This run uses the IHP SG13G2 PDK with a modified .lib file. The gates' delay, capacitance and power values were changed, so the results differ from those of the original IHP SG13G2. The other PDK files (.lef, .gds, wire RC) are unchanged.

<file path="src/rtl/mem_arb_pkg.sv">
// Shared definitions for the main-memory arbiter and the cache controllers using it.
// State encoding, default bus widths and requester owner IDs.
package mem_arb_pkg;

  localparam int unsigned ADDR_W_DEF = 28;
  localparam int unsigned DATA_W_DEF = 128;

  typedef enum logic [1:0] {
    IDLE    = 2'd0,
    SERVE_I = 2'd1,
    SERVE_D = 2'd2
  } arb_state_e;

  typedef enum logic {
    OWNER_I = 1'b0,
    OWNER_D = 1'b1
  } owner_e;

  // Which requester owns the memory port in a given arbiter state.
  function automatic owner_e state_owner(input arb_state_e s);
    return (s == SERVE_D) ? OWNER_D : OWNER_I;
  endfunction

endpackage

</file>
<file path="src/rtl/mem_arb_if.sv">
// Main-memory command/response port: arbiter drives the command, memory answers.
interface mem_arb_if
  import mem_arb_pkg::*;
#(
  parameter int unsigned ADDR_W = ADDR_W_DEF,
  parameter int unsigned DATA_W = DATA_W_DEF
);

  logic              mem_read;
  logic              mem_write;
  logic [ADDR_W-1:0] mem_addr;
  logic [DATA_W-1:0] mem_wdata;
  logic [DATA_W-1:0] mem_rdata;
  logic              mem_ready;

  modport master (
    output mem_read, mem_write, mem_addr, mem_wdata,
    input  mem_rdata, mem_ready
  );

  modport slave (
    input  mem_read, mem_write, mem_addr, mem_wdata,
    output mem_rdata, mem_ready
  );

endinterface

</file>
<file path="src/rtl/mem_arb_timer.sv">
// Transaction timeout counter; only used when the arbiter is built with ARB_TIMEOUT_EN.
module mem_arb_timer
  import mem_arb_pkg::*;
#(
  parameter int unsigned LIMIT = 1023
) (
  input  logic clk,
  input  logic rst_n,
  input  logic clear,
  input  logic enable,
  output logic expired_c
);

  localparam int unsigned CNT_W = (LIMIT < 1) ? 1 : $clog2(LIMIT + 1);

  logic [CNT_W-1:0] cnt;

  // Counts serve cycles and parks at LIMIT so the expiry stays visible.
  always_ff @(posedge clk or negedge rst_n) begin
    if (!rst_n) begin
      cnt <= '0;
    end else if (clear) begin
      cnt <= '0;
    end else if (enable && (cnt != CNT_W'(LIMIT))) begin
      cnt <= cnt + CNT_W'(1);
    end
  end

  assign expired_c = enable && (cnt == CNT_W'(LIMIT));

endmodule

</file>
<file path="src/rtl/mem_arbiter.sv">
// Arbitrates the single main-memory port between I-cache fills and D-cache fills/write-backs.
// Optional build macro ARB_TIMEOUT_EN adds a per-transaction timeout with a sticky arb_err.
module mem_arbiter
  import mem_arb_pkg::*;
#(
  parameter int unsigned ADDR_W       = ADDR_W_DEF,
  parameter int unsigned DATA_W       = DATA_W_DEF,
  parameter int unsigned MAX_D_STREAK = 2,
  parameter int unsigned TIMEOUT_CYC  = 1023
) (
  input  logic              clk,
  input  logic              rst_n,
  input  logic              i_read,
  input  logic [ADDR_W-1:0] i_addr,
  output logic [DATA_W-1:0] i_rdata,
  output logic              i_ready,
  input  logic              d_read,
  input  logic              d_write,
  input  logic [ADDR_W-1:0] d_addr,
  input  logic [DATA_W-1:0] d_wdata,
  output logic [DATA_W-1:0] d_rdata,
  output logic              d_ready,
  mem_arb_if.master         mem,
  output logic              arb_err
);

  localparam int unsigned STREAK_W = (MAX_D_STREAK < 1) ? 1 : $clog2(MAX_D_STREAK + 1);

  arb_state_e          state;
  logic [STREAK_W-1:0] streak;

  logic   d_req_c;
  logic   d_win_c;
  logic   streak_full_c;
  logic   serving_c;
  logic   mem_done_c;
  logic   expired_c;
  logic   done_c;
  owner_e owner_c;

  assign d_req_c       = d_read | d_write;
  assign streak_full_c = (streak == STREAK_W'(MAX_D_STREAK));
  // D keeps priority unless I has been passed over MAX_D_STREAK times in a row.
  assign d_win_c       = d_req_c && !(i_read && streak_full_c);
  assign serving_c     = (state == SERVE_I) || (state == SERVE_D);
  assign mem_done_c    = serving_c && mem.mem_ready;
  assign done_c        = mem_done_c || (serving_c && expired_c);
  assign owner_c       = state_owner(state);

  assign i_ready = done_c && (owner_c == OWNER_I);
  assign d_ready = done_c && (owner_c == OWNER_D);
  assign i_rdata = (mem_done_c && (owner_c == OWNER_I)) ? mem.mem_rdata : '0;
  assign d_rdata = (mem_done_c && (owner_c == OWNER_D)) ? mem.mem_rdata : '0;

  // Grant, command register and streak tracking.
  always_ff @(posedge clk or negedge rst_n) begin
    if (!rst_n) begin
      state         <= IDLE;
      streak        <= '0;
      mem.mem_read  <= 1'b0;
      mem.mem_write <= 1'b0;
      mem.mem_addr  <= '0;
      mem.mem_wdata <= '0;
    end else begin
      case (state)
        IDLE: begin
          if (d_win_c) begin
            // A write-back takes precedence over a simultaneous fill from the D side.
            state         <= SERVE_D;
            mem.mem_write <= d_write;
            mem.mem_read  <= !d_write;
            mem.mem_addr  <= d_addr;
            mem.mem_wdata <= d_write ? d_wdata : '0;
            if (!i_read) begin
              streak <= '0;
            end else if (!streak_full_c) begin
              streak <= streak + STREAK_W'(1);
            end
          end else if (i_read) begin
            state         <= SERVE_I;
            mem.mem_read  <= 1'b1;
            mem.mem_write <= 1'b0;
            mem.mem_addr  <= i_addr;
            mem.mem_wdata <= '0;
            streak        <= '0;
          end
        end
        SERVE_I, SERVE_D: begin
          if (done_c) begin
            state         <= IDLE;
            mem.mem_read  <= 1'b0;
            mem.mem_write <= 1'b0;
          end
        end
        default: begin
          state         <= IDLE;
          mem.mem_read  <= 1'b0;
          mem.mem_write <= 1'b0;
        end
      endcase
    end
  end

`ifdef ARB_TIMEOUT_EN
  logic err_q;

  mem_arb_timer #(
    .LIMIT(TIMEOUT_CYC)
  ) u_timer (
    .clk       (clk),
    .rst_n     (rst_n),
    .clear     (!serving_c),
    .enable    (serving_c),
    .expired_c (expired_c)
  );

  // A completing mem_ready in the expiry cycle is a normal finish, not an error.
  always_ff @(posedge clk or negedge rst_n) begin
    if (!rst_n) begin
      err_q <= 1'b0;
    end else if (serving_c && expired_c && !mem.mem_ready) begin
      err_q <= 1'b1;
    end
  end

  assign arb_err = err_q;
`else
  logic unused_timeout;

  assign expired_c      = 1'b0;
  assign arb_err        = 1'b0;
  assign unused_timeout = ^TIMEOUT_CYC;
`endif

endmodule

</file>
<file path="src/flat_wrapper.sv">
// flat-port wrapper written by rule: the top's interface ports become plain ports
module mem_arbiter_flat import mem_arb_pkg::*;
#(
  parameter int unsigned ADDR_W       = ADDR_W_DEF,
  parameter int unsigned DATA_W       = DATA_W_DEF,
  parameter int unsigned MAX_D_STREAK = 2,
  parameter int unsigned TIMEOUT_CYC  = 1023
)
  (clk, rst_n, i_read, i_addr, i_rdata, i_ready, d_read, d_write, d_addr, d_wdata, d_rdata, d_ready, arb_err, mem_mem_read, mem_mem_write, mem_mem_addr, mem_mem_wdata, mem_mem_rdata, mem_mem_ready);
  mem_arb_if #(.ADDR_W(ADDR_W), .DATA_W(DATA_W)) mem_i ();
  input  logic clk;
  input  logic rst_n;
  input  logic i_read;
  input  logic [ADDR_W-1:0] i_addr;
  output logic [DATA_W-1:0] i_rdata;
  output logic i_ready;
  input  logic d_read;
  input  logic d_write;
  input  logic [ADDR_W-1:0] d_addr;
  input  logic [DATA_W-1:0] d_wdata;
  output logic [DATA_W-1:0] d_rdata;
  output logic d_ready;
  output logic arb_err;
  output wire logic [$bits(mem_i.mem_read)-1:0] mem_mem_read;
  output wire logic [$bits(mem_i.mem_write)-1:0] mem_mem_write;
  output wire logic [$bits(mem_i.mem_addr)-1:0] mem_mem_addr;
  output wire logic [$bits(mem_i.mem_wdata)-1:0] mem_mem_wdata;
  input wire logic [$bits(mem_i.mem_rdata)-1:0] mem_mem_rdata;
  input wire logic [$bits(mem_i.mem_ready)-1:0] mem_mem_ready;
  assign mem_mem_read = mem_i.mem_read;
  assign mem_mem_write = mem_i.mem_write;
  assign mem_mem_addr = mem_i.mem_addr;
  assign mem_mem_wdata = mem_i.mem_wdata;
  assign mem_i.mem_rdata = mem_mem_rdata;
  assign mem_i.mem_ready = mem_mem_ready;
  mem_arbiter #(.ADDR_W(ADDR_W), .DATA_W(DATA_W), .MAX_D_STREAK(MAX_D_STREAK), .TIMEOUT_CYC(TIMEOUT_CYC)) u_core (.clk(clk), .rst_n(rst_n), .i_read(i_read), .i_addr(i_addr), .i_rdata(i_rdata), .i_ready(i_ready), .d_read(d_read), .d_write(d_write), .d_addr(d_addr), .d_wdata(d_wdata), .d_rdata(d_rdata), .d_ready(d_ready), .mem(mem_i), .arb_err(arb_err));
endmodule
</file>
<file path="config.mk">
export PLATFORM = ihp-sg13g2
export DESIGN_NAME = mem_arbiter_flat
export DESIGN_NICKNAME = d
export VERILOG_FILES = /design/src/rtl/mem_arb_pkg.sv /design/src/rtl/mem_arb_if.sv /design/src/rtl/mem_arb_timer.sv /design/src/rtl/mem_arbiter.sv /design/src/flat_wrapper.sv
export SDC_FILE = /design/constraint.sdc
export NUM_CORES = 1
export LEC_CHECK = 0
export BUFFER_PORTS_ARGS = -buffer_cell sg13g2_buf_2
export CORE_MARGIN = 18
export CORE_UTILIZATION = 25
export CTS_CLUSTER_DIAMETER = 200
export DETAILED_ROUTE_END_ITERATION = 8
export GPL_TIMING_DRIVEN = 0
export LIB_FILES = /design/modified/sg13g2_stdcell_typ_1p20V_25C.lib
export PLACE_DENSITY = 0.59
export SETUP_SLACK_MARGIN = 0.3
export SYNTH_ARGS = -nofsm -noshare
export SYNTH_HDL_FRONTEND = slang
export SYNTH_SLANG_ARGS = --single-unit
</file>
<file path="constraint.sdc">
create_clock -name clk -period 1.8 [get_ports clk]
set_input_delay 0.09 -clock clk [delete_from_list [all_inputs] [get_ports clk]]
set_output_delay 0.09 -clock clk [all_outputs]
set_load 0.01 [all_outputs]
</file>
<file path="ihp-sg13g2_excerpts/config.mk">
# Excerpt of ihp-sg13g2/config.mk
# The design's config.mk overrides what is set with ?=.
export DONT_USE_CELLS += \
sg13g2_lgcp_1 \
sg13g2_sighold \
sg13g2_slgcp_1 \
sg13g2_dfrbp_2
export IO_PLACER_V ?= Metal2
export IO_PLACER_H ?= Metal3
export CORE_MARGIN ?= 17.5
export PLACE_DENSITY ?= 0.65
export MIN_ROUTING_LAYER    ?= Metal2
export MAX_ROUTING_LAYER    ?= Metal5
</file>
<file path="ihp-sg13g2_excerpts/tech.lef">
# Excerpt of ihp-sg13g2/lef/sg13g2_tech.lef
LAYER Metal2
  TYPE ROUTING ;
  DIRECTION VERTICAL ;
  PITCH 0.48 ;
  WIDTH 0.20 ;
END Metal2
LAYER Metal3
  TYPE ROUTING ;
  DIRECTION HORIZONTAL ;
  PITCH 0.42 ;
  WIDTH 0.20 ;
END Metal3
LAYER Metal4
  TYPE ROUTING ;
  DIRECTION VERTICAL ;
  PITCH 0.48 ;
  WIDTH 0.20 ;
END Metal4
LAYER Metal5
  TYPE ROUTING ;
  DIRECTION HORIZONTAL ;
  PITCH 0.42 ;
  WIDTH 0.20 ;
END Metal5
# Excerpt of ihp-sg13g2/lef/sg13g2_stdcell.lef
SITE CoreSite
  CLASS CORE ;
  SIZE 0.48 BY 3.78 ;
END CoreSite
</file>
<file path="ihp-sg13g2_excerpts/setRC.tcl">
# Excerpt of ihp-sg13g2/setRC.tcl
# Resistance in kohm and capacitance in pF, per um of wire. Final timing uses extracted values instead.
set_layer_rc -layer Metal2 -resistance 2.53519E-03 -capacitance 1.69121E-04
set_layer_rc -layer Metal3 -resistance 1.54329E-03 -capacitance 1.82832E-04
set_layer_rc -layer Metal4 -resistance 6.31424E-04 -capacitance 1.66454E-04
set_layer_rc -layer Metal5 -resistance 6.84051E-04 -capacitance 8.57431E-05
set_wire_rc -signal -resistance 2.07259E-03 -capacitance 1.73072E-04
set_wire_rc -clock -resistance 2.48603E-03 -capacitance 1.44812E-04
</file>
<file path="ihp-sg13g2_excerpts/modified/cells.lib">
/* modified .lib: these are not the original PDK's values */
/* Excerpt of the modified library that the flow read. It holds, for a selection of cell families,
   the type with the most total area after synthesis of the first run. It also covers part of the
   worst setup path after layout of the first run. Delay tables are given for some arcs of that
   path, cut to the rows and columns near its slews and loads. Further tables are examples, with
   their first few index points only. Other cells, attributes and tables are omitted. */
/* /design/modified/sg13g2_stdcell_typ_1p20V_25C.lib (modified) */
library (sg13g2_stdcell_typ_1p20V_25C) {
  delay_model : table_lookup;
  capacitive_load_unit (1,pf);
  leakage_power_unit : "1pW";
  time_unit : "1ns";
  voltage_unit : "1V";
  input_threshold_pct_fall : 50;
  input_threshold_pct_rise : 50;
  nom_voltage : 1.2;
  output_threshold_pct_fall : 50;
  output_threshold_pct_rise : 50;
  slew_lower_threshold_pct_fall : 20;
  slew_lower_threshold_pct_rise : 20;
  slew_upper_threshold_pct_fall : 80;
  slew_upper_threshold_pct_rise : 80;
  power_lut_template (POWER_7x7ds1) {
    variable_1 : input_transition_time;
    variable_2 : total_output_net_capacitance;
  }
  lu_table_template (TIMING_DELAY_7x7ds1) {
    variable_1 : input_net_transition;
    variable_2 : total_output_net_capacitance;
  }
  power_lut_template (passive_POWER_7x1ds1) {
    variable_1 : input_transition_time;
  }
  cell (sg13g2_a22oi_1) {
    area : 10.8486;
    cell_leakage_power : 159.695;
    pin (Y) {
      direction : "output";
      function : "!((A1*A2)+(B1*B2))";
      timing () {
        related_pin : "A1";
        timing_sense : negative_unate;
        timing_type : combinational;
        cell_rise (TIMING_DELAY_7x7ds1) {
          index_1 ("0.0186, 0.0966");
          index_2 ("0.001, 0.0234");
          values ( \
            "0.0589421, 0.202249", \
            "0.0894105, 0.238553" \
          );
        }
      }
      internal_power () {
        related_pin : "B2";
        rise_power (POWER_7x7ds1) {
          index_1 ("0.0186, 0.0966, 0.174");
          index_2 ("0.001, 0.0234, 0.039");
          values ( \
            "0.00208456, 0.0022814, 0.0022719", \
            "0.00187124, 0.00209925, 0.00214792", \
            "0.00191345, 0.00208361, 0.00207674" \
          );
        }
      }
    }
    pin (A1) {
      direction : "input";
      capacitance : 0.00316568;
    }
    pin (A2) {
      direction : "input";
      capacitance : 0.0031576;
    }
    pin (B1) {
      direction : "input";
      capacitance : 0.00309863;
    }
    pin (B2) {
      direction : "input";
      capacitance : 0.0030757;
    }
  }
  cell (sg13g2_and2_1) {
    area : 9.072;
    cell_leakage_power : 194.03;
    pin (X) {
      direction : "output";
      function : "(A*B)";
      timing () {
        related_pin : "B";
        timing_sense : positive_unate;
        timing_type : combinational;
        cell_rise (TIMING_DELAY_7x7ds1) {
          index_1 ("0.0186, 0.0966");
          index_2 ("0.001, 0.0234");
          values ( \
            "0.111966, 0.220737", \
            "0.160816, 0.270834" \
          );
        }
      }
      internal_power () {
        related_pin : "B";
        rise_power (POWER_7x7ds1) {
          index_1 ("0.0186, 0.0966, 0.174");
          index_2 ("0.001, 0.0234");
          values ( \
            "0.00715165, 0.00751999", \
            "0.00692602, 0.00725576", \
            "0.00688492, 0.00715978" \
          );
        }
      }
    }
    pin (A) {
      direction : "input";
      capacitance : 0.00213575;
    }
    pin (B) {
      direction : "input";
      capacitance : 0.00213034;
    }
  }
  cell (sg13g2_buf_8) {
    area : 23.5872;
    cell_leakage_power : 1059.82;
    pin (X) {
      direction : "output";
      function : "A";
      timing () {
        related_pin : "A";
        timing_sense : positive_unate;
        timing_type : combinational;
        cell_rise (TIMING_DELAY_7x7ds1) {
          index_1 ("0.0186, 0.0966");
          index_2 ("0.001, 0.1872, 0.312");
          values ( \
            "0.0871578, 0.200789, 0.269222", \
            "0.146138, 0.261604, 0.329804" \
          );
        }
      }
    }
    pin (A) {
      direction : "input";
      capacitance : 0.00856578;
    }
  }
  cell (sg13g2_dfrbpq_1) {
    area : 48.9888;
    cell_leakage_power : 663.671;
    pin (Q) {
      direction : "output";
      function : "IQ";
    }
    pin (CLK) {
      direction : "input";
      capacitance : 0.00285277;
      internal_power () {
        rise_power (passive_POWER_7x1ds1) {
          index_1 ("0.0186, 0.0966, 0.174");
          values ( \
            "0.0106049, 0.0102341, 0.0102594" \
          );
        }
      }
    }
    pin (D) {
      direction : "input";
      capacitance : 0.00146221;
    }
    pin (RESET_B) {
      direction : "input";
      capacitance : 0.00523926;
    }
    ff (IQ,IQN) {
      clear : "RESET_B'";
      clocked_on : "CLK";
      next_state : "D";
    }
  }
  cell (sg13g2_dfrbpq_2) {
    area : 50.8032;
    pin (Q) {
      direction : "output";
      function : "IQ";
      timing () {
        related_pin : "CLK";
        timing_sense : non_unate;
        timing_type : rising_edge;
        cell_rise (TIMING_DELAY_7x7ds1) {
          index_1 ("0.0186, 0.0966");
          index_2 ("0.001, 0.0468, 0.078");
          values ( \
            "0.303137, 0.433033, 0.511875", \
            "0.371101, 0.500981, 0.579763" \
          );
        }
      }
    }
    pin (CLK) {
      direction : "input";
      capacitance : 0.00286243;
    }
    pin (D) {
      direction : "input";
      capacitance : 0.00146598;
    }
    pin (RESET_B) {
      direction : "input";
      capacitance : 0.00528464;
    }
    ff (IQ,IQN) {
      clear : "RESET_B'";
      clocked_on : "CLK";
      next_state : "D";
    }
  }
  cell (sg13g2_inv_1) {
    area : 5.4432;
    cell_leakage_power : 134.197;
    pin (Y) {
      direction : "output";
      function : "!(A)";
    }
    pin (A) {
      direction : "input";
      capacitance : 0.00232263;
    }
  }
  cell (sg13g2_inv_2) {
    area : 7.2576;
    pin (Y) {
      direction : "output";
      function : "!(A)";
      timing () {
        related_pin : "A";
        timing_sense : negative_unate;
        timing_type : combinational;
        cell_fall (TIMING_DELAY_7x7ds1) {
          index_1 ("0.0186, 0.0966, 0.174");
          index_2 ("0.001, 0.0468");
          values ( \
            "0.0202443, 0.0838503", \
            "0.0400352, 0.137181", \
            "0.0502658, 0.176892" \
          );
        }
      }
    }
    pin (A) {
      direction : "input";
      capacitance : 0.00459665;
    }
  }
  cell (sg13g2_mux2_1) {
    area : 18.144;
    cell_leakage_power : 290.68;
    pin (X) {
      direction : "output";
      function : "(!S*A0)+(S*A1)";
      timing () {
        related_pin : "A0";
        timing_sense : positive_unate;
        timing_type : combinational;
        cell_rise (TIMING_DELAY_7x7ds1) {
          index_1 ("0.0186, 0.0966, 0.174");
          index_2 ("0.001, 0.0234, 0.039");
          values ( \
            "0.111978, 0.212073, 0.27499", \
            "0.162314, 0.262881, 0.325934", \
            "0.196567, 0.2984, 0.361656" \
          );
        }
      }
    }
    pin (A0) {
      direction : "input";
      capacitance : 0.00222444;
    }
    pin (A1) {
      direction : "input";
      capacitance : 0.00230769;
    }
    pin (S) {
      direction : "input";
      capacitance : 0.00404025;
    }
  }
  cell (sg13g2_nand2_1) {
    area : 7.2576;
    cell_leakage_power : 96.6823;
    pin (Y) {
      direction : "output";
      function : "!(A*B)";
      timing () {
        related_pin : "A";
        timing_sense : negative_unate;
        timing_type : combinational;
        cell_rise (TIMING_DELAY_7x7ds1) {
          index_1 ("0.0186, 0.0966");
          index_2 ("0.001, 0.0234");
          values ( \
            "0.0422555, 0.16156", \
            "0.0812924, 0.240894" \
          );
        }
      }
    }
    pin (A) {
      direction : "input";
      capacitance : 0.00251076;
    }
    pin (B) {
      direction : "input";
      capacitance : 0.00259096;
    }
  }
  cell (sg13g2_nor2_1) {
    area : 7.2576;
    cell_leakage_power : 187.407;
    pin (Y) {
      direction : "output";
      function : "!(A+B)";
    }
    pin (A) {
      direction : "input";
      capacitance : 0.00261498;
    }
    pin (B) {
      direction : "input";
      capacitance : 0.00251039;
    }
  }
  cell (sg13g2_nor2_2) {
    area : 10.8864;
    pin (Y) {
      direction : "output";
      function : "!(A+B)";
      timing () {
        related_pin : "A";
        timing_sense : negative_unate;
        timing_type : combinational;
        cell_rise (TIMING_DELAY_7x7ds1) {
          index_1 ("0.0186, 0.0966");
          index_2 ("0.001, 0.0234");
          values ( \
            "0.0449098, 0.121071", \
            "0.07151, 0.156064" \
          );
        }
      }
    }
    pin (A) {
      direction : "input";
      capacitance : 0.00499086;
    }
    pin (B) {
      direction : "input";
      capacitance : 0.00481972;
    }
  }
  cell (sg13g2_o21ai_1) {
    area : 9.072;
    cell_leakage_power : 297.604;
    pin (Y) {
      direction : "output";
      function : "!((A1+A2)*B1)";
      timing () {
        related_pin : "A1";
        timing_sense : negative_unate;
        timing_type : combinational;
        cell_rise (TIMING_DELAY_7x7ds1) {
          index_1 ("0.0186, 0.0966, 0.174");
          index_2 ("0.001, 0.0234, 0.039");
          values ( \
            "0.0875624, 0.292951, 0.433589", \
            "0.124906, 0.335402, 0.47641", \
            "0.149188, 0.371732, 0.513257" \
          );
        }
      }
    }
    pin (A1) {
      direction : "input";
      capacitance : 0.0028321;
    }
    pin (A2) {
      direction : "input";
      capacitance : 0.0028061;
    }
    pin (B1) {
      direction : "input";
      capacitance : 0.00269609;
    }
  }
  cell (sg13g2_or2_1) {
    area : 9.072;
    cell_leakage_power : 207.96;
    pin (X) {
      direction : "output";
      function : "(A+B)";
      timing () {
        related_pin : "A";
        timing_sense : positive_unate;
        timing_type : combinational;
        cell_rise (TIMING_DELAY_7x7ds1) {
          index_1 ("0.0186, 0.0966, 0.174");
          index_2 ("0.001, 0.0234");
          values ( \
            "0.0738404, 0.160267", \
            "0.122525, 0.209637", \
            "0.153921, 0.242172" \
          );
        }
      }
    }
    pin (A) {
      direction : "input";
      capacitance : 0.00187625;
    }
    pin (B) {
      direction : "input";
      capacitance : 0.00174581;
    }
  }
  cell (sg13g2_tielo) {
    area : 7.2576;
    cell_leakage_power : 67.6822;
    pin (L_LO) {
      direction : "output";
      function : "0";
    }
  }
}
</file>
Results with the modified .lib:
* After elaboration in Yosys (flattened, before gate mapping) *
Index checks and enable logic that the tools add are counted.

storage, ports and cells
  flip-flop bits (word level) = 162
  logic and storage cells = 52
  bits of input ports = 318
  output and inout port bits = 417

operators by class
  equality and inequality tests = 6
  reductions and logical operators = 14
  $add $sub $neg = 1
  bitwise operators = 2
  mux-type cells = 23

operators by type and width
  operator               count
  $mux W128              5
  $mux W28               2
  $mux W2                7
  $mux W1                6
  $logic_and A1 B1 Y1    5
  $eq A2 B2 Y1 const B   2
  $pmux W1 S2            2
  $pmux W2 S2            1
  $reduce_and A2 Y1      2
  $ne A3 B2 Y1 const B   1
  $ne A3 B3 Y1 const B   1
  $reduce_and A3 Y1      1
  $add A2 B1 Y2 const B  1
  $eq A2 B1 Y1 const B   1
  $logic_not A1 Y1       2
  $logic_not A2 Y1       1
  $ne A2 B1 Y1 const B   1
  $reduce_bool A2 Y1     1
  $reduce_or A2 Y1       1
  $logic_or A1 B1 Y1     1
  $not A1 Y1             1
  $or A1 B1 Y1           1

* Logic depth before layout (Yosys ltp) *
Gate-level depths: netlist of the first run.

  depth in word-level cells = 6
  gate-level depth with buffers = 8
  gate-level depth less buffers = 4

* Worst setup path before layout of the first run *
Ideal clock, no wire load.

  path type = register to register
  start = register u_core.streak[0]
  end = register, netlist name u_core.mem.mem_wdata[0]
  clock period less this slack = 1.576 ns
  cell stages (with the launch flop) = 8
  arrival time = 1.359 ns
  path slack = 0.224 ns
  path buffers = 3
  data required time = 1.584 ns
  setup time = 0.216 ns
  path through = dfrbpq_1 > nand3b_1 > and3_1 > buf_4 > buf_16 > buf_8 > a22oi_1 > inv_1

between the ends
  word-level cells in the longest chain between the ends = 6
  elaborated cells between the ends (all ways) = 7
  classes of those cells = eq/ne (1); mux (1); reduce/logical (5)

RTL lines
  what                                 RTL line           text
  from (decl)                          mem_arbiter.sv:30  logic [STREAK_W-1:0] streak;
  from (signal assigned)               mem_arbiter.sv:77  streak <= streak + STREAK_W'(1);
  $eq A2 B2 Y1 (*)                     mem_arbiter.sv:42  assign streak_full_c = (streak == STREAK_W'(MAX_D_STREAK));
  $logic_and A1 B1 Y1 (*)              mem_arbiter.sv:44  assign d_win_c = d_req_c && !(i_read && streak_full_c);
  $logic_not A1 Y1 (*)                 mem_arbiter.sv:44
  $logic_and A1 B1 Y1 (*)              mem_arbiter.sv:44
  $reduce_bool A2 Y1 (no source line)  -
  $reduce_and A2 Y1 (no source line)   -

Every way passes the cells marked *; elsewhere a longest branch is shown, timed or not.
A chain may end at the register's enable or synchronous reset.

* Worst setup path in the final report of the first run *
  start = register u_core.state[0]
  end = output i_rdata[73]

between the ends
  word-level cells in the longest chain between the ends = 5
  elaborated cells between the ends (all ways) = 8
  classes of those cells = eq/ne (2); mux (2); bitwise (1); reduce/logical (3)

RTL lines
  what                                                      RTL line                              text
  from (decl)                                               mem_arbiter.sv:29                     arb_state_e state;
  from (signal assigned)                                    mem_arbiter.sv:58                     state <= IDLE;
  from (signal assigned)                                    mem_arbiter.sv:69                     state <= SERVE_D;
  from (signal assigned)                                    mem_arbiter.sv:80                     state <= SERVE_I;
  $eq A2 B2 Y1 / $eq A2 B1 Y1 (equally long branches)       mem_arb_pkg.sv:21, mem_arbiter.sv:45
  $mux W1 / $logic_or A1 B1 Y1 (equally long branches)      mem_arb_pkg.sv:21, mem_arbiter.sv:45
  $not A1 Y1 / $logic_and A1 B1 Y1 (equally long branches)  mem_arbiter.sv:52, mem_arbiter.sv:46
  $logic_and A1 B1 Y1 (*)                                   mem_arbiter.sv:52                     assign i_rdata = (mem_done_c && (owner_c == OWNER_I)) ? mem.mem_rdata : '0;
  $mux W128 (*)                                             mem_arbiter.sv:52
  to (decl)                                                 flat_wrapper.sv:15                    output logic [DATA_W-1:0] i_rdata;

Marks and branches as above.

* Use of the excerpt's cells after synthesis of the first run *
instances and area
  library cell      count  area (µm²)
  dfrbpq_1          162    7,936.2
  and2_1            258    2,340.6
  a22oi_1           156    1,692.4
  inv_1             157    854.6
  buf_8             22     518.9
  nand2_1           30     217.7
  o21ai_1           4      36.3
  nor2_1            3      21.8
  mux2_1            1      18.1
  or2_1             1      9.1
  tielo             1      7.3
  other types (12)  94     987.0
  total             889    14,639.9

* Worst setup path after layout of the first run, arc by arc *
With extracted wires. A load is pins plus wire; the timer also models wire resistance, so a delay can differ from the table's value at that load.

start of the path
  path type = register to output
  launch clock arrival = 0.6334 ns

arc by arc
  library cell  arc     transitions  wire delay to the input (ns)  input slew (ns)  output load (pF)  arc delay (ns)  output arrival (ns)
  dfrbpq_2      CLK->Q  rise->rise   0.0000                        0.0487           0.0107            0.3569          0.9903
  inv_2         A->Y    rise->fall   0.0001                        0.0651           0.0102            0.0489          1.0393
  nor2_2        A->Y    fall->rise   0.0001                        0.0335           0.0100            0.0814          1.1208
  and2_2        B->X    rise->rise   0.0002                        0.0728           0.0138            0.2078          1.3287
  buf_8         A->X    rise->rise   0.0004                        0.0725           0.0344            0.1484          1.4774
  buf_16        A->X    rise->rise   0.0005                        0.0497           0.0385            0.1223          1.6002
  buf_16        A->X    rise->rise   0.0005                        0.0383           0.1435            0.1424          1.7431
  buf_8         A->X    rise->rise   0.0048                        0.0766           0.0265            0.1467          1.8946
  buf_8         A->X    rise->rise   0.0001                        0.0446           0.0335            0.1265          2.0212
  and2_1        B->X    rise->rise   0.0009                        0.0472           0.0090            0.1690          2.1911
  buf_2         A->X    rise->rise   0.0002                        0.0768           0.0170            0.1696          2.3608

end of the path
  arrival time = 2.3612 ns
  data required time = 1.7100 ns
  path slack = -0.6512 ns

Results with the modified .lib:
==> results of run 1 <==
## flip-flops by register name, summed over array words and instances, names as in the netlist
name                  flops
u_core.state              2
u_core.mem.mem_read       1
u_core.streak             2
u_core.mem.mem_addr      28
u_core.mem.mem_write      1
u_core.mem.mem_wdata    128
## power by group
group / internal (uW) / total [uW] / switching (uW)
Clock: 2040 / 3320 / 1280
Sequential: 7060 / 7730 / 669
Combinational: 3120 / 6700 / 3580
## logic make-up after synthesis
family / after synthesis / synth area share [%]
mux: 1 / 0.124
other cells: 1 / 0.0496
buf+inv: 232 / 13.4
flops: 162 / 54.2
compound gates: 191 / 13.8
simple gates: 302 / 18.4
## how the worst max path moves through the flow
stage,startpoint,end,slack (ns),cells past startpoint
5_1_grt,u_core.state[0],i_rdata[54],-0.83,10
4_1_cts,u_core.state[0],i_rdata[32],-0.69,10
2_1_floorplan,u_core.streak[0],u_core.mem.mem_wdata[0],0.25,7
3_5_place_dp,d_write,u_core.mem.mem_addr[3],-1.69,11
3_3_place_gp,rst_n,u_core.mem.mem_addr[5],-2.34,1
6_report,u_core.state[0],i_rdata[73],-0.65,10
## through the flow
step           area (um^2)  setup TNS (ns)  utilization [%]
3_5_place_dp         22000         -313.56             38.3
3_3_place_gp         21300         -378.49             37.0
6_report             29100         -180.40             50.7
4_1_cts              28200         -183.26             49.1
2_1_floorplan        14600               0                -
5_1_grt              29100         -245.20             50.7
## what timing repair did
action	in CTS	in global routing
endpoints found under the hold margin	161	0
setup buffers	10	13
hold buffers	186	0
resized for setup	181	56
pin swaps	73	54
setup endpoints to repair	452	466
## metal layers
layer | part of all wire (%) | up-vias
Metal1 | - | 5178
Metal4 | 6.6 | 8
Metal2 | 48 | 5645
Metal3 | 46 | 615
Metal5 | 0.075 | -
## worst reg2reg max path: stages, from the launching register on
cell and delay [ns]:
dfrbpq_1 0.36, nand3b_1 0.26, buf_1 0.19, buf_1 0.13
nand2_2 0.10, buf_8 0.16, buf_8 0.16, buf_8 0.14
buf_4 0.17, nand2_1 0.13, a22oi_1 0.12
## Yosys cell counts
library cell  instances  share of area (%)
nand3b_1              1              0.087
a21oi_1              29                1.8
a22oi_1             156                 12
buf_16                2               0.62
o21ai_1               4               0.25
nand3_1               3               0.19
buf_2                38                2.4
nand2_2               1              0.074
nand2_1              30                1.5
tielo                 1              0.050
nand2b_1              2               0.12
buf_8                22                3.5
inv_1               157                5.8
buf_1                 4               0.20
or2_1                 1              0.062
nor3_1                1              0.062
buf_4                 9               0.89
nor2_1                3               0.15
a21o_1                2               0.17
and2_1              258                 16
mux2_1                1               0.12
and3_1                2               0.17
dfrbpq_1            162                 54
## area by class of cell
cell class / instances / area, um^2 / area share (%)
Sequential cell: 162 / 7940 / 27.3
Buffer: 75 / 2000 / 6.86
Clock buffer: 51 / 1520 / 5.23
Timing Repair Buffer: 1040 / 12100 / 41.4
Tie cell: 1 / 7.26 / 0.0249
Multi-Input combinational cell: 494 / 4750 / 16.3
Inverter: 157 / 856 / 2.94
==> flow_summary.yaml, run 1 <==
drt:
  wl_metal2_um: 37000
  drtAntennaViolNets: 0
  via_per_inst: 5.78
  drc: 0
  drt_iter0_drc: 1035
  wl_metal4_um: 5100
  dr.pass1.iters: 7
  wire_per_inst_um: 39.1
  vias: 11400
  wl_metal3_um: 35300
  routed_wl_um: 77500
place:
  dp_slack_ns: -1.69
  dp_hpwl_um: 59700
  port_buffers: 733
  place.gp.congestion: 0.638
  dp.cells: 1719
global_route:
  antenna_found_initial: 0
  grt_pass1_wl_um: 103000
  first_global_vias: 11300
  gr-total-overflow: 0
  gr-usage-all-layers_pct: 12.3
  grtUsagemetal3_pct: 19.5
  grt_max_degree: 17
  top_usage_layer: "Metal2"
  grtUsagemetal4_pct: 1.00
  globalRoutemetal2Util_pct: 29.6
worst_setup_path:
  cpMostUsedCell: "buf_8"
  path_cells: "inv_2, nor2_2, and2_2, buf_8, buf_16, buf_16, buf_8, buf_8, and2_1, buf_2"
  cp-start-kind: "flop"
  crit_arrival_ns: 2.36
  r2r_slack_ns: -0.38
  r2r-end: "u_core.mem.mem_addr[19]"
  crit_family: "buffers and inverters"
  max_stage_delay_ns: 0.36
  critical-path-slowest-cell: "dfrbpq_2"
  r2r_cells: 10
  worst_ep_required_time_ns: 1.71
  cp.buffers_inverters: 7
  crit_path_max_fanout: 8
  criticalPathCategory: "reg -> out"
  r2r-start: "u_core.streak[0]"
  end_kind: "primary output"
synth:
  synthCells: 889
  ys_types: 23
  yosysSeqAreaShare_pct: 54.2
  syn_area_um2: 14600
  synth-seq-cells: 162
  ys_warn_count: 1
  avgSynthCellArea_um2: 16.5
  syn-num-nets: 1207
floorplan:
  die_w_um: 278
  rows: 63
  boundaryPins: 735
  dieArea_um2: 77300
  core_region_area_um2: 57500
  nWellTaps: 0
  start_util_pct: 25.5
  chipHeight_um: 278
clock_network:
  clockRootBuffer: "buf_8"
  clk_latency_ns: 0.63
  htree_levels: 5
  cts_tree: "built"
  numCtsBuffers: 49
  clk_path_buf_depth: 3
  path_clk_slew_ns: 0.05
  clock_sinks: 162
run_status:
  failed_checks: "fanout limit, setup timing"
  status: "finished, violations left"
layout:
  fill_cells: 3023
  diodes: 0
  nets: 2298
  finalNonFillerCells: 1980
  synthToLayoutAreaGrowth_pct: 98.8
  layout_commonest_cell: "buf_2"
  final_layout_size_suffix_gt1_share_pct: 46.8
  layout_common_cells: "buf_2 (737), and2_1 (254), dlygate4sd3_1 (186)"
timing:
  fin_skew_ns: 0.00718
  worst_slew_pin_slew_ns: 0.419
  grt_setup_unrepaired: "yes"
  setup_violations: 431
  relSlewSlack_pct: 83.3
  holdWs_ns: 0.0393
  hold_viol: 0
  period_needed_ns: 2.45
  fin_ws_ns: -0.651
  drv_fanout: 1
  final_max_slew_viol_count: 0
  fin_crit_sh_pct: 136
  fmax_ghz: 0.408
worst_hold_path:
  hp-start: "mem_mem_ready"
  whs_endpoint: "u_core.mem.mem_read"
  hold_path_depth: 5
  holdCritPathClass: "in -> reg"
power_and_ir_drop:
  power.leakage_uw: 2.69
  pwr_density_cell_nw_per_um2: 609
  p_total_uw: 17700
  ir_drop_mv: 10.6
flow_run:
  maxCapViolations: 0
Power figures use the tool's default switching activity.
==> run 2: changes to the inputs <==
--- a/config.mk
+++ b/config.mk
@@ -5,6 +5,7 @@
 export SDC_FILE = /design/constraint.sdc
 export NUM_CORES = 1
 export LEC_CHECK = 0
+export ABC_AREA = 1
 export BUFFER_PORTS_ARGS = -buffer_cell sg13g2_buf_2
 export CORE_MARGIN = 18
 export CORE_UTILIZATION = 25
@@ -12,8 +13,9 @@
 export DETAILED_ROUTE_END_ITERATION = 8
 export GPL_TIMING_DRIVEN = 0
 export LIB_FILES = /design/modified/sg13g2_stdcell_typ_1p20V_25C.lib
-export PLACE_DENSITY = 0.59
+export PLACE_DENSITY = 0.58
 export SETUP_SLACK_MARGIN = 0.3
 export SYNTH_ARGS = -nofsm -noshare
 export SYNTH_HDL_FRONTEND = slang
+export SYNTH_HIERARCHICAL = 1
 export SYNTH_SLANG_ARGS = --single-unit
Results with the modified .lib:
==> run 2 against run 1 <==
The flow still finishes with violations (fanout limit, setup timing); die area grew 3.9%; final area up 10%; register-to-register slack improved by 0.16 ns; core utilization grew 2.4 points; critical path depth up 1; largest power group is now combinational logic.
==> flow_summary.yaml, run 2 <==
run_status:
  status: "finished, violations left"
  failed_checks: "fanout limit, setup timing"
synth:
  synth-seq-cells: 162
  ys.flop_type: "dfrbpq_1"
  ys_warn_count: 4
  synth_top_cells_by_area: "dfrbpq_1 (52%), nor2_1 (16%), inv_1 (12%)"
  ys_types: 19
  syn-num-nets: 1430
  syn_area_um2: 15300
  yosysMostFrequentCell: "nor2_1"
  yosysSeqAreaShare_pct: 51.9
  synth_top_cell_by_area: "dfrbpq_1"
  avgSynthCellArea_um2: 13.8
  synth_common_cells: "nor2_1 (338), inv_1 (330), dfrbpq_1 (162), a22oi_1 (130), buf_2 (35)"
  synthCells: 1112
  synth.top_cell.area_share_pct: 51.9
global_route:
  gr-total-overflow: 0
  antenna_found_initial: 0
  first_global_vias: 12100
  gr-usage-all-layers_pct: 12.4
  grt_pass1_wl_um: 109000
  grt_max_degree: 17
worst_setup_path:
  path_cells: "inv_2, nor2_2, inv_2, nor2_2, buf_1, buf_1, buf_1, buf_1, buf_1, buf_2, buf_8"
  r2r_cells: 12
  crit_arrival_ns: 2.34
  cp-start-kind: "flop"
  critical-path-slowest-cell: "dfrbpq_2"
  cp.buffers_inverters: 9
  cp.depth: 11
  max_stage_delay_ns: 0.37
  crit_path_max_fanout: 3
  worst_ep_required_time_ns: 1.71
  end_kind: "primary output"
  criticalPathCategory: "reg -> out"
  crit_family: "buffers and inverters"
  cpMostUsedCell: "buf_1"
timing:
  final_max_slew_viol_count: 0
  worst_slew_pin_slew_ns: 0.457
  setup_violations: 357
  period_needed_ns: 2.43
  drv_fanout: 1
  fin_crit_sh_pct: 135
  fin_ws_ns: -0.630
  grt_setup_unrepaired: "yes"
  holdWs_ns: 0.0222
  fmax_ghz: 0.411
  fin_skew_ns: 0.0154
  relSlewSlack_pct: 81.8
  hold_viol: 0
clock_network:
  cts_tree: "built"
  path_clk_slew_ns: 0.05
  numCtsBuffers: 49
  clock_sinks: 162
  clk_path_buf_depth: 3
  clockRootBuffer: "buf_8"
  htree_levels: 5
  clk_latency_ns: 0.63
drt:
  via_per_inst: 5.57
  wl_metal3_um: 39400
  dr.pass1.iters: 7
  wl_metal4_um: 6580
  drtAntennaViolNets: 0
  wire_per_inst_um: 38.7
  drc: 0
  drt_iter0_drc: 1049
  wl_metal2_um: 39300
  routed_wl_um: 85700
  vias: 12300
layout:
  top_register: "u_core/mem.mem_wdata"
  postLayoutCoreUtil_pct: 53.1
  diodes: 0
  top_regs: "u_core/mem.mem_wdata: 128 flops, u_core/mem.mem_addr: 28 flops"
  fill_cells: 3130
  finalNonFillerCells: 2216
  nets: 2534
  largest_reg_flops: 128
  layout_commonest_cell: "buf_2"
  layout_common_cells: "buf_2 (692), inv_1 (324), nor2_2 (245)"
  final_layout_size_suffix_gt1_share_pct: 53.7
  synthToLayoutAreaGrowth_pct: 110
floorplan:
  start_util_pct: 25.2
  boundaryPins: 735
  die_w_um: 283
  core_region_area_um2: 60600
  nWellTaps: 0
  rows: 65
  chipHeight_um: 283
  dieArea_um2: 80300
place:
  dp.cells: 1940
  port_buffers: 733
  place.gp.congestion: 0.722
  dp_hpwl_um: 63400
worst_hold_path:
  hold_path_depth: 5
  holdCritPathClass: "in -> reg"
flow_run:
  maxCapViolations: 0
power_and_ir_drop:
  pwr_density_cell_nw_per_um2: 613
  power.leakage_uw: 2.81
  ir_drop_mv: 11.9
  p_total_uw: 19700
## run 2: cell types whose count changed after synthesis, moves of 4 or more
cell | before | now
inv_1 | 157 | 330
nor4_1 | 0 | 4
a22oi_1 | 156 | 130
and2_1 | 258 | 0
nor2_1 | 3 | 338
buf_4 | 9 | 18
nor2b_1 | 0 | 28
inv_2 | 0 | 4
nor3_1 | 1 | 9
o21ai_1 | 4 | 0
nand2_1 | 30 | 1
buf_8 | 22 | 12
## run 2: cell families (layout without fill, tap and decap cells)
family,Yosys count,after routing,share of synthesized area (%)
compound gates,161,161,11.1
buf+inv,404,1508,18.0
flops,162,162,51.9
other cells,1,1,0.0474
simple gates,384,384,18.9
## run 2: worst paths after layout
path / start / endpoint / slack, ns
max: u_core/state[0] / i_ready / -0.63
min: d_read / u_core/streak[1] / 0.02
max reg2reg: u_core/state[1] / u_core/mem.mem_wdata[74] / -0.22
min reg2reg: u_core/mem.mem_write / u_core/mem.mem_write / 0.51
max in group asynchronous: rst_n / u_core/mem.mem_wdata[55] / -0.08
min in group asynchronous: rst_n / u_core/mem.mem_addr[0] / 0.14
## run 2: routing by layer
| metal | vias to the layer above | track usage (%) | part of all wire, % |
|---|---|---|---|
| Metal1 | 5659 | - | - |
| Metal2 | 5964 | 28.1 | 46 |
| Metal3 | 687 | 21.3 | 46 |
| Metal4 | 30 | 0.698 | 7.7 |
| Metal5 | - | 0.325 | 0.50 |
## run 2: report_power, final
part	internal, uW	total [uW]	switching [uW]
Combinational	4100	8730	4630
Sequential	6980	7610	624
Clock	2040	3360	1330
## run 2: repair_timing
item                                   in CTS  in global routing
setup endpoints to repair                 448                448
setup buffers                              19                 19
pin swaps                                   5                 16
hold buffers                              187                  0
endpoints found under the hold margin     162                  0
gates resized for setup                   236                363
## run 2: layout make-up
| class | count | area [um^2] | share of cell area (%) |
|---|---|---|---|
| timing repair buffer | 1053 | 13300 | 41.4 |
| multi-input combinational | 545 | 5480 | 17.0 |
| inverter | 334 | 1850 | 5.74 |
| tie | 1 | 7.26 | 0.0226 |
| buffer | 70 | 2060 | 6.42 |
| sequential | 162 | 7940 | 24.7 |
| clock buffer | 51 | 1520 | 4.73 |
## run 2: worst min-delay path, delay by kind of cell
| kind | cells | cell delay [ns] |
|---|---|---|
| AO/OA/AOI/OAI | 1 | 0.04 |
| buffers and inverters | 1 | 0.09 |
| AND/OR/NAND/NOR | 3 | 0.31 |
## run 2: metrics by stage
stage / cell area, um^2 / setup WS [ns] / TNS, ns
3_5_place_dp: 22600 / -0.965 / -130.38
6_report: 32200 / -0.630 / -107.91
3_3_place_gp: 22000 / -2.40 / -376.26
2_1_floorplan: 15300 / 0.414 / 0
4_1_cts: 29300 / -0.425 / -108.52
5_1_grt: 32200 / -0.707 / -145.69
==> run 3: changes to the inputs <==
==> constraint.sdc (replaced) <==
create_clock -name clk -period 2.3 [get_ports clk]
set_input_delay 0.115 -clock clk [delete_from_list [all_inputs] [get_ports clk]]
set_output_delay 0.115 -clock clk [all_outputs]
set_load 0.01 [all_outputs]
Results with the modified .lib:
==> run 3 against run 2 <==
The run still ends with fanout limit, setup timing unresolved; hold slack gained 0.022 ns; setup slack improved by 0.40 ns; clock skew grew 0.0025 ns; routed wire length up 0.81%; combinational power decreased by 22%; critical path depth is the same; final area rose by 0.34%; power shrank 22%; non-clock buffer count rose by 17; register-to-register slack better by 0.04 ns; critical endpoint unchanged.
==> flow_summary.yaml, run 3 (synthesis results as in run 2) <==
floorplan:
  die_w_um: 283
  nWellTaps: 0
  start_util_pct: 25.2
  boundaryPins: 735
  chipHeight_um: 283
  dieArea_um2: 80300
  core_region_area_um2: 60600
  rows: 65
clock_network:
  clockRootBuffer: "buf_8"
  numCtsBuffers: 49
  path_clk_slew_ns: 0.05
  htree_levels: 5
  clock_sinks: 162
  cts_tree: "built"
  clk_path_buf_depth: 3
  clk_latency_ns: 0.63
drt:
  wl_metal4_um: 6400
  routed_wl_um: 86400
  wl_metal3_um: 39400
  dr.pass1.iters: 4
  vias: 12500
  drc: 0
  drt_iter0_drc: 1149
  wire_per_inst_um: 38.7
  drtAntennaViolNets: 0
  wl_metal2_um: 40000
  top_layer_used: "Metal5"
  via_per_inst: 5.59
timing:
  fin_ws_ns: -0.235
  fin_crit_sh_pct: 110
  relSlewSlack_pct: 82.4
  grt_setup_unrepaired: "yes"
  fmax_ghz: 0.394
  drv_fanout: 1
  final_max_slew_viol_count: 0
  fin_skew_ns: 0.0178
  period_needed_ns: 2.54
  worst_slew_pin_slew_ns: 0.442
  setup_violations: 143
  hold_viol: 0
worst_setup_path:
  r2r-end: "u_core/state[0]"
  criticalPathCategory: "reg -> out"
  r2r-start: "u_core/state[1]"
  worst_ep_required_time_ns: 2.18
  crit_arrival_ns: 2.42
  crit_path_max_fanout: 4
  cp-start-kind: "flop"
  end_kind: "primary output"
  r2r_slack_ns: -0.18
  r2r_cells: 17
layout:
  nets: 2551
  final_area_um2: 32300
  multi_input_area_um2: 5520
  top_register: "u_core/mem.mem_wdata"
  postLayoutCoreUtil_pct: 53.2
  synthToLayoutAreaGrowth_pct: 111
  largest_reg_flops: 128
  fill_cells: 3129
  diodes: 0
  final_layout_size_suffix_gt1_share_pct: 53.6
  top_regs: "u_core/mem.mem_wdata: 128 flops, u_core/mem.mem_addr: 28 flops"
  seqCellArea_um2: 7940
  layout_common_cells: "buf_2 (697), inv_1 (322), nor2_2 (256)"
  layout_commonest_cell: "buf_2"
power_and_ir_drop:
  pwr_density_cell_nw_per_um2: 477
  power.leakage_uw: 2.81
  ir_drop_mv: 9.30
run_status:
  status: "finished, violations left"
  failed_checks: "fanout limit, setup timing"
worst_hold_path:
  hp-start: "d_read"
  whs_endpoint: "u_core/streak[1]"
  holdCritPathClass: "in -> reg"
  hold_path_depth: 5
place:
  placed_area_um2: 22600
  port_buffers: 733
  dp_hpwl_um: 63400
  place.gp.congestion: 0.722
global_route:
  gr-usage-all-layers_pct: 12.4
  gr-total-overflow: 0
  antenna_found_initial: 0
  first_global_vias: 12100
  grt_pass1_wl_um: 108000
  grt_max_degree: 17
flow_run:
  maxCapViolations: 0
[run 3: cell types whose count changed in the layout (fill, tap and decap cells not counted), sizes merged]
cell	delta
buf	+17
[run 3: layout make-up]
class                      instances  share of cell area, %
inverter                         334                   5.74
multi-input combinational        545                   17.1
timing repair buffer            1070                   41.6
sequential                       162                   24.6
buffer                            70                   6.25
clock buffer                      51                   4.72
tie                                1                 0.0225
[run 3: timing repair]
action                                  in CTS  in global routing
hold buffers                               187                  0
setup buffers                               32                 23
pin swaps                                    7                 27
endpoints found under the hold margin      162                  0
resized for setup                          206                396
endpoints found under the setup margin     353                372
[run 3: worst max path at each step]
| stage | startpoint | endpoint | slack, ns | depth (start not counted) |
|---|---|---|---|---|
| final | u_core/state[1] | i_ready | -0.24 | 11 |
| after global routing | u_core/state[0] | u_core/state[0] | -0.40 | 18 |
| after CTS | u_core/state[1] | d_rdata[96] | 0.04 | 11 |
| after detailed placement | u_core/state[0] | u_core/mem.mem_wdata[70] | -0.47 | 11 |
| after global placement | rst_n | u_core/mem.mem_addr[13] | -1.93 | 1 |
| after floorplan | u_core/state[0] | u_core/mem.mem_wdata[10] | 0.91 | 9 |
[run 3: per-stage QoR]
stage | worst slack [ns] | instances | setup TNS [ns] | hold WS [ns] | total power, uW
finish | -0.235 | 2233 | -7.81 | 0.0443 | 15400
global route | -0.395 | 2233 | -27.34 | 0.0692 | 16100
CTS | 0.0362 | 2210 | 0 | 0.0278 | 14200
detailed placement | -0.465 | 1940 | -30.23 | 0.380 | 10800
global placement | -1.93 | 1845 | -299.31 | 0.373 | 10500
floorplan | 0.914 | 1112 | 0 | 0.275 | 8140
[run 3: critical path, cell delays in order, from the launching register on]
cell and delay [ns]:
dfrbpq_2 0.38, nor2_2 0.09, buf_1 0.14, inv_2 0.04, nor2_2 0.11, buf_1 0.16
buf_1 0.13, buf_1 0.16, buf_1 0.16, buf_1 0.15, buf_2 0.15, buf_8 0.13
[run 3: per-layer routing]
layer,vias to the layer above,track usage [%]
Metal1,5685,-
Metal2,6059,28.1
Metal3,694,21.3
Metal4,35,0.564
Metal5,-,0.286
[run 3: power by group]
group          total [uW]  internal, uW  switching [uW]
sequential           5960          5470             490
clock                2630          1590            1030
combinational        6820          3170            3650
